File: config.mk
export PLATFORM = asap7
export DESIGN_NAME = reg_file_param
export DESIGN_NICKNAME = d
export VERILOG_FILES = /design/src/rtl/regfile_pkg.sv /design/src/rtl/reg_cell.sv /design/src/rtl/reg_file_param.sv
export SDC_FILE = /design/constraint.sdc
export NUM_CORES = 1
export LEC_CHECK = 0
export BUFFER_PORTS_ARGS = -buffer_cell BUFx4_ASAP7_75t_R
export CAP_MARGIN = 15
export CORE_MARGIN = 1
export CORE_UTILIZATION = 49
export CORNER = WC
export CTS_CLUSTER_SIZE = 30
export DETAILED_ROUTE_END_ITERATION = 8
export PLACE_DENSITY = 0.69
export SLEW_MARGIN = 20
export SYNTH_ARGS = -nofsm -noshare
export SYNTH_HDL_FRONTEND = slang
export SYNTH_SLANG_ARGS = --single-unit
export TNS_END_PERCENT = 30
File: constraint.sdc
# times in ps, capacitances in fF
create_clock -name CLK -period 380 [get_ports CLK]
set_input_delay 19 -clock CLK [delete_from_list [all_inputs] [get_ports CLK]]
set_output_delay 19 -clock CLK [all_outputs]
set_load 2 [all_outputs]
File: src/rtl/regfile_pkg.sv
// Shared register-file constants and types for decode and hazard logic.
// REGFILE_BYPASS_EN selects write-through forwarding on the read ports.
package regfile_pkg;

   localparam int DEFAULT_DATA_WIDTH = 4;
   localparam int DEFAULT_ADDR_WIDTH = 3;

   // Lets other pipeline stages see which forwarding build they are paired with.
`ifdef REGFILE_BYPASS_EN
   localparam bit BYPASS_EN = 1'b1;
`else
   localparam bit BYPASS_EN = 1'b0;
`endif

   typedef logic [DEFAULT_ADDR_WIDTH-1:0] reg_addr_t;

endpackage

File: src/rtl/reg_cell.sv
// One register-file entry: a data word plus its valid bit.
// Async active-low reset, sync clear (wins over enable), sync load.
module reg_cell #(
   parameter int DATA_WIDTH = 4
) (
   input  logic                  clk,
   input  logic                  rst_n,
   input  logic                  clr,
   input  logic                  en,
   input  logic [DATA_WIDTH-1:0] d,
   output logic [DATA_WIDTH-1:0] q,
   output logic                  valid
);

   logic [DATA_WIDTH-1:0] data_q, data_d;
   logic                  valid_q, valid_d;

   always_comb begin
      data_d  = data_q;
      valid_d = valid_q;
      if (clr) begin
         data_d  = '0;
         valid_d = 1'b0;
      end else if (en) begin
         data_d  = d;
         valid_d = 1'b1;
      end
   end

   always_ff @(posedge clk or negedge rst_n) begin
      if (!rst_n) begin
         data_q  <= '0;
         valid_q <= 1'b0;
      end else begin
         data_q  <= data_d;
         valid_q <= valid_d;
      end
   end

   assign q     = data_q;
   assign valid = valid_q;

endmodule

File: src/rtl/reg_file_param.sv
// General register file: one write port, two combinational read ports, per-entry valid.
// Optional write-through forwarding is built when REGFILE_BYPASS_EN is defined.
module reg_file_param
   import regfile_pkg::*;
#(
   parameter int DATA_WIDTH = DEFAULT_DATA_WIDTH,
   parameter int ADDR_WIDTH = DEFAULT_ADDR_WIDTH,
   parameter bit ZERO_REG   = 1'b0
) (
   input  logic                  CLK,
   input  logic                  RST,
   input  logic                  CLR,
   input  logic                  WE,
   input  logic [ADDR_WIDTH-1:0] WADDR,
   input  logic [DATA_WIDTH-1:0] WDATA,
   input  logic [ADDR_WIDTH-1:0] RADDR_A,
   output logic [DATA_WIDTH-1:0] RDATA_A,
   output logic                  RVALID_A,
   input  logic [ADDR_WIDTH-1:0] RADDR_B,
   output logic [DATA_WIDTH-1:0] RDATA_B,
   output logic                  RVALID_B
);

   localparam int DEPTH = 2 ** ADDR_WIDTH;

   logic [DEPTH-1:0]      wr_en;
   logic [DATA_WIDTH-1:0] cell_data [DEPTH];
   logic [DEPTH-1:0]      cell_valid;

   // Hardwired-zero entry 0 never accepts a write.
   always_comb begin
      wr_en = '0;
      for (int i = 0; i < DEPTH; i++) begin
         wr_en[i] = WE && (WADDR == ADDR_WIDTH'(i));
      end
      if (ZERO_REG) begin
         wr_en[0] = 1'b0;
      end
   end

   for (genvar g = 0; g < DEPTH; g++) begin : g_entry
      if (ZERO_REG && g == 0) begin : g_zero
         assign cell_data[g]  = '0;
         assign cell_valid[g] = 1'b1;
      end else begin : g_cell
         reg_cell #(
            .DATA_WIDTH(DATA_WIDTH)
         ) u_cell (
            .clk  (CLK),
            .rst_n(RST),
            .clr  (CLR),
            .en   (wr_en[g]),
            .d    (WDATA),
            .q    (cell_data[g]),
            .valid(cell_valid[g])
         );
      end
   end

`ifdef REGFILE_BYPASS_EN
   logic fwd_ok, fwd_a, fwd_b;

   // Forward only a write that will actually land on this edge.
   assign fwd_ok = WE && !CLR && RST;
   assign fwd_a  = fwd_ok && (RADDR_A == WADDR) && !(ZERO_REG && RADDR_A == '0);
   assign fwd_b  = fwd_ok && (RADDR_B == WADDR) && !(ZERO_REG && RADDR_B == '0);

   always_comb begin
      RDATA_A  = fwd_a ? WDATA : cell_data[RADDR_A];
      RVALID_A = fwd_a ? 1'b1  : cell_valid[RADDR_A];
      RDATA_B  = fwd_b ? WDATA : cell_data[RADDR_B];
      RVALID_B = fwd_b ? 1'b1  : cell_valid[RADDR_B];
   end
`else
   always_comb begin
      RDATA_A  = cell_data[RADDR_A];
      RVALID_A = cell_valid[RADDR_A];
      RDATA_B  = cell_data[RADDR_B];
      RVALID_B = cell_valid[RADDR_B];
   end
`endif

endmodule
; After elaboration in Yosys (flattened, before gate mapping)
; Index checks and enable logic that the tools add are counted.
[totals]
latchBits = 0
mem_bits_rw = 0
output_inout_bits = 10
romBits = 0
memories = 0
input_bits = 17
reg_bits = 40
elab_cells = 88
[op_classes]
reduce_logical = 17
add_sub_neg = 0
bitwise_logic = 2
order_cmp = 4
n_eq_ne = 7
n_shift = 0
multipliers = 0
n_div = 0
mux = 42
[ops]
columns = operator, n
row1 = $mux W4, 20
row2 = $bmux W4 S3, 2
row3 = $mux W1, 18
row4 = $reduce_bool A2 Y1, 8
row5 = $eq A3 B3 Y1 const B, 4
row6 = $ge A4 B4 Y1 const B, 2
row7 = $logic_and A1 B1 Y1, 8
row8 = $lt A3 B4 Y1 const B, 2
row9 = $not A3 Y4, 2
row10 = $bmux W1 S3, 2
row11 = $eq A3 B2 Y1 const B, 2
row12 = $eq A3 B1 Y1 const B, 1
row13 = $logic_not A3 Y1, 1

; Depth between registers and ports, before layout
; Gate-level depths: netlist of run 1.
[depth]
word_depth = 4
depth_mapped = 6
mapped_depth_nobuf = 4

; Hierarchy
; A second synthesis of run 1 with hierarchy kept.
[hier_totals]
cells_unflattened = 359
hier_area_um2 = 45.198
[by_module_without_submodules]
columns = mod, cells_each, area_each_um2, instances
row1 = reg_cell, 26, 3.907, 8
row2 = reg_file_param, 151, 13.938, 1

; Least setup slack after synthesis of run 1
; Ideal clock, no wire load.
[synth_path]
path_type = register to output
startpoint = reg g_entry[3].g_cell.u_cell.valid_q
endpoint = out RVALID_A
path_buffers = 0
path_stages_with_launch = 4
arrival_ps = 237.3
required_ps = 361.0
setup_slack_ps = 123.7
path_cell_list = DFFASRHQNx1 > NAND2x1 > OA211x2 > OR4x1
[synth_between]
elab_chain_cells = 2
[synth_lines]
columns = item, line
row1 = start: declaration, reg_cell.sv:16  ; logic valid_q, valid_d;
row2 = start signal: assignment, reg_cell.sv:36  ; valid_q <= valid_d;
row3 = $bmux W1 S3, reg_file_param.sv:77  ; RVALID_A = cell_valid[RADDR_A];
row4 = $mux W1 (not written as such), reg_file_param.sv:77
row5 = end: declaration, reg_file_param.sv:18  ; output logic RVALID_A,
; Every way passes these cells. The select of a mux whose other input is x is not followed.

; Worst setup path in the final report of run 1
[layout_path]
startpoint = reg g_entry[3].g_cell.u_cell.data_q[3]
endpoint = out RDATA_A[3]
[layout_between]
elab_chain_cells = 3
[layout_lines]
columns = item, line
row1 = start: declaration, reg_cell.sv:15  ; logic [DATA_WIDTH-1:0] data_q, data_d;
row2 = start signal: assignment, reg_cell.sv:35  ; data_q <= data_d;
row3 = $bmux W4 S3, reg_file_param.sv:76  ; RDATA_A = cell_data[RADDR_A];
row4 = $mux W4 (not written as such) (2 in a row), reg_file_param.sv:76
row5 = end: declaration, reg_file_param.sv:17  ; output logic [DATA_WIDTH-1:0] RDATA_A,
; Every way passes these cells. The select of a mux whose other input is x is not followed.

==> metrics.cfg, run 1 <==
[critical_path]
reg2reg_depth = 4
required_ps = 361
crit_type = flop to output pin
critical-path-top-delay-family = flip-flops
cp-start-kind = flop
crit_path_cell_trace = NAND2x1 > OA211x2 > OR4x1 > BUFx6f
slowest_stage = DFFASRHQNx1
cp.arrival_ps = 365
cp-end-kind = output pin
r2r_end = g_entry[2].g_cell.u_cell.q[0]
r2r_start = g_entry[2].g_cell.u_cell.q[0]
critical_path_buf_inv_count = 1
r2r_setup_slack_ps = 117
slowest_delay_ps = 113
crit_fanout = 3

[routing]
first_pass_iters = 4
vias_per_cell = 6.611
drtIter0Drc = 93
wl_um = 819
avgRoutedWirePerCell_um = 1.883
final_antenna_net_count = 0
vias = 2876
drc = 0

[clocking]
htreeDepth = 2
numClockSinks = 40
clk_pin_slew_ps = 56
cts_tree = built
clockBufferDepth = 2
root_buffer = BUFx2
clock_latency_ps = 80
cts_buffers = 5

[synthesis]
synth_area_um2 = 40.77
yosysTopAreaCell = DFFASRHQNx1
synth_cell_type_count = 15
synth-seq-cells = 40
syn-mean-instance-area_um2 = 0.1319
ys_seq_area_share_pct = 37.20
synth_top_area_share_pct = 37.20
synth_area_leaders = DFFASRHQNx1 (37%), OA211x2 (21%), NAND2x1 (16%)
yosysWarnings = 1
synth_cells = 309

[floorplan]
rows = 33
boundaryPins = 27
coreArea_um2 = 80.83
die_h_um = 11.12
start_util_pct = 50.43
die_w_um = 11.12
dieArea_um2 = 123.7

[cells_and_area]
final_net_count = 386
drive_gt1_share_pct = 41.46
design_area_um2 = 45.45
fillerInstances = 457
syn_to_final_growth_pct = 11.48
diodes = 0

[placed_design]
dp_hpwl_um = 542
numPortBuffers = 26
gp_congestion = 0.5417
placed_cell_area_um2 = 41.45

[global_route]
grt_remaining_overflow = 0
grt_max_degree = 41
grt_usage_pct = 8.327
grt_pass1_wl_mm = 1.298
grt_pass1_vias = 2591

[power_and_ir_drop]
leakage_nw = 501.2
p_per_area_nw_per_um2 = 3692
vdd_drop_max_v = 0.001158

[timing]
worst_pin_slew_ps = 163.3
timing.fmax_mhz = 2607
setup_tns_ps = -13.92
setup_viol = 7
period_share_pct = 100.9
maxSlewHeadroom_pct = 48.96
skew_ps = 0
slew_violations = 0
finalHoldViolations = 0
final.setup.worst_slack_ps = -3.541
fin_crit_ps = 383.5
rsz0062_at_grt = true

[status]
violations = negative setup slack
status = finished, violations left

[worst_hold_path]
worstHoldPathType = primary input to asynchronous set/reset pin

[job]
maxCapViolCount = 0

[cell usage after synthesis (all sizes together)]
master,count
NAND2,74
OA211,72
BUF,52
DFFASRHQN,40
INV,36
OR4,13
AOI21,8
AND2,4
NOR2,4
OR3,4
OR2,1
TIEHI,1
[cell usage in the layout, fill, tap and decap left out]
cell / synthesis / routed
OR3x1: 4 / 4
OR2x2: 1 / 1
BUFx2: 7 / 45
AND2x2: 4 / 4
BUFx4: 0 / 16
INVx2: 3 / 3
NOR2x1: 4 / 4
BUFx10: 0 / 1
TIEHIx1: 1 / 40
AOI21x1: 8 / 8
OR4x1: 13 / 13
NAND2x1: 74 / 74
BUFx6f: 21 / 11
OA211x2: 72 / 72
DFFASRHQNx1: 40 / 40
INVx1: 33 / 33
[sequential cells by signal, summed over array words and instances (netlist names)]
register	flops
g_entry.g_cell.u_cell.q	32
g_entry.g_cell.u_cell.valid	8
[worst register-to-register path: stages, from the launching register on]
cell and delay, ps:
DFFASRHQNx1 113, BUFx2 41, BUFx2 29, NAND2x1 17, OA211x2 43
[area by class of cell]
cell class	count	area (um^2)	area share [%]
well taps	66	1.925	4.235
repair buffers	66	6.080	13.38
flip-flops and latches	40	15.16	33.37
multi-input cells	180	18.27	40.20
clock buffers	7	0.6415	1.412
inverters	36	1.618	3.561
tie cells	40	1.750	3.850
[cells by family (layout without fill, tap and decap cells)]
kind of cell           after synthesis  count (layout)  synth area share (%)
AO/OA/AOI/OAI                       80              80                 22.89
buffers and inverters               88             109                 17.88
flip-flops                          40              40                 37.20
other                                1              40                0.1073
AND/OR/NAND/NOR                    100             100                 21.92
[per-stage QoR]
step	worst slack, ps	power (mW)	utilization, %	hold WS [ps]	cells
6_report	-3.541	0.1678	56.22	7.195	435
4_1_cts	-5.294	0.1679	56.06	8.117	434
3_5_place_dp	64.99	0.1109	51.28	58.96	389
2_1_floorplan	123.7	0.1030	-	-9.248	348
5_1_grt	-14.80	0.1739	56.22	8.959	435
3_3_place_gp	64.91	0.1106	51.28	58.32	389
[metal layers]
metal	track usage, %	routed length (um)	vias to the layer above
M5	2.035	16	0
M1	-	-	1098
M3	16.63	403	173
M2	19.92	319	1589
M6	0	0	0
M7	0	0	-
M4	1.960	80	16
[power breakdown]
group          internal (mW)  switching (mW)
clock network         0.0212          0.0305
logic                 0.0253          0.0256
registers             0.0614         0.00325
total                  0.108          0.0594
[worst max path at each step]
| stage | slack, ps | depth (start not counted) | from | to |
|---|---|---|---|---|
| after global routing | -15 | 4 | g_entry[3].g_cell.u_cell.q[0] | RDATA_A[0] |
| final | -4 | 4 | g_entry[3].g_cell.u_cell.q[3] | RDATA_A[3] |
| after detailed placement | 65 | 5 | RADDR_A[1] | RDATA_A[0] |
| after floorplan | 124 | 3 | g_entry[3].g_cell.u_cell.valid | RVALID_A |
| after global placement | 65 | 5 | RADDR_A[1] | RDATA_A[0] |
| after CTS | -5 | 4 | g_entry[3].g_cell.u_cell.q[2] | RDATA_B[2] |
[timing repair]
item,4_1_cts,5_1_grt
setup buffers,29,1
hold endpoints to repair,76,0
setup endpoints to repair,10,10
hold buffers,9,0
pin swaps,52,9
No activity file was read; power rests on OpenSTA's default activity.
==> run 2, diff against run 1 <==
Settings changed: SETUP_SLACK_MARGIN set to 50.0.
==> metrics.cfg, run 2 (synthesis gave the netlist of run 1 again) <==
[status]
status = finished, violations left
violations = negative setup slack

[global_route]
grt_pass1_vias = 2593
grt_remaining_overflow = 0
grt_max_degree = 41
grt_usage_pct = 8.327
grt_pass1_wl_mm = 1.298

[critical_path]
r2r_start = g_entry[2].g_cell.u_cell.q[0]
crit_start = g_entry[3].g_cell.u_cell.q[3]
cp.arrival_ps = 365
crit_end = RDATA_A[3]
r2r_end = g_entry[2].g_cell.u_cell.q[0]
crit_type = flop to output pin
cp-start-kind = flop
required_ps = 361
reg2reg_depth = 4
r2r_setup_slack_ps = 117
crit_fanout = 3
cp-end-kind = output pin

[routing]
first_pass_iters = 4
drtIter0Drc = 78
drc = 0
final_antenna_net_count = 0
avgRoutedWirePerCell_um = 1.892
wl_um = 823
vias_per_cell = 6.729
vias = 2927

[timing]
timing.fmax_mhz = 2606
period_share_pct = 101.0
fin_crit_ps = 383.8
worst_pin_slew_ps = 161.2
rsz0062_at_grt = true
maxSlewHeadroom_pct = 49.64
slew_violations = 0
setup_viol = 9
skew_ps = 0
finalHoldViolations = 0
final.setup.worst_slack_ps = -3.801

[cells_and_area]
final_net_count = 386
largest_reg_flops = 32
drive_gt1_share_pct = 41.46
syn_to_final_growth_pct = 11.48
diodes = 0
final_cell_mix = NAND2x1 (74), OA211x2 (72), BUFx2 (45)
post-route-util_pct = 56.22
final_common_cell = NAND2x1

[placed_design]
dp_hpwl_um = 542
numPortBuffers = 26
dp_slack_ps = 64.99
gp_congestion = 0.5417

[floorplan]
rows = 33
boundaryPins = 27
die_w_um = 11.12
start_util_pct = 50.43
dieArea_um2 = 123.7
die_h_um = 11.12
coreArea_um2 = 80.83

[power_and_ir_drop]
vdd_drop_max_v = 0.001162
leakage_nw = 501.2
finalPower_mw = 0.1682
p_per_area_nw_per_um2 = 3701

[clocking]
clk_pin_slew_ps = 55
numClockSinks = 40
clock_latency_ps = 81
clockBufferDepth = 2
cts_buffers = 5
htreeDepth = 2
cts_tree = built
root_buffer = BUFx2

[worst_hold_path]
worstHoldPathType = primary input to asynchronous set/reset pin

[job]
maxCapViolCount = 0

-- run 2: cell counts in the layout (fill, tap and decap cells not counted) --
No cell type changed its count.
-- run 2: what timing repair did --
| action | CTS | global route |
|---|---|---|
| pin swaps | 53 | 8 |
| cloned | 0 | 0 |
| hold buffers | 9 | 0 |
| endpoints found under the hold margin | 76 | 0 |
| setup endpoints to repair | 10 | 10 |
| setup buffers | 29 | 1 |
-- run 2: worst min path at each step --
stage                     startpoint                       endpoint  slack [ps]
after global placement           RST  g_entry[4].g_cell.u_cell.q[3]          58
after detailed placement         RST  g_entry[4].g_cell.u_cell.q[3]          59
after floorplan                  RST  g_entry[0].g_cell.u_cell.q[0]          -9
final                            RST  g_entry[4].g_cell.u_cell.q[0]           5
after global routing             RST  g_entry[0].g_cell.u_cell.q[0]           9
after CTS                        RST  g_entry[0].g_cell.u_cell.q[0]           8
-- run 2: metrics by stage --
step	hold WS (ps)	setup TNS, ps	std cells	instance area, um^2
detailed placement	58.96	0	389	41.45
global placement	58.32	0	389	41.45
CTS	8.117	-23.63	434	45.31
global route	8.959	-132.9	435	45.45
finish	5.485	-22.62	435	45.45
floorplan	-9.248	0	348	42.47
-- run 2: area by class of cell --
| type | count | area, um^2 |
|---|---|---|
| clock buffer | 7 | 0.6415 |
| fill | 457 | 35.39 |
| inverter | 36 | 1.618 |
| multi-input combinational | 180 | 18.27 |
| sequential | 40 | 15.16 |
| tap | 66 | 1.925 |
| tie | 40 | 1.750 |
| timing repair buffer | 66 | 6.080 |
-- run 2: critical path, stage by stage (launching register included) --
cell,delay (ps)
DFFASRHQNx1,113
NAND2x1,18
OA211x2,56
OR4x1,66
BUFx6f,32
-- run 2: where the power goes --
group          internal (mW)  switching [mW]
clock network         0.0212          0.0309
registers             0.0614         0.00325
logic                 0.0254          0.0257
total                  0.108          0.0598
-- run 2: layer usage --
layer | routed length, um | GRT usage, % | vias to the layer above | part of all wire, %
M7 | 0 | 0 | - | 0
M6 | 0 | 0 | 0 | 0
M5 | 16 | 2.035 | 0 | 1.9
M4 | 91 | 1.960 | 16 | 11
M3 | 403 | 16.58 | 194 | 49
M2 | 311 | 19.98 | 1619 | 38
M1 | - | - | 1098 | -
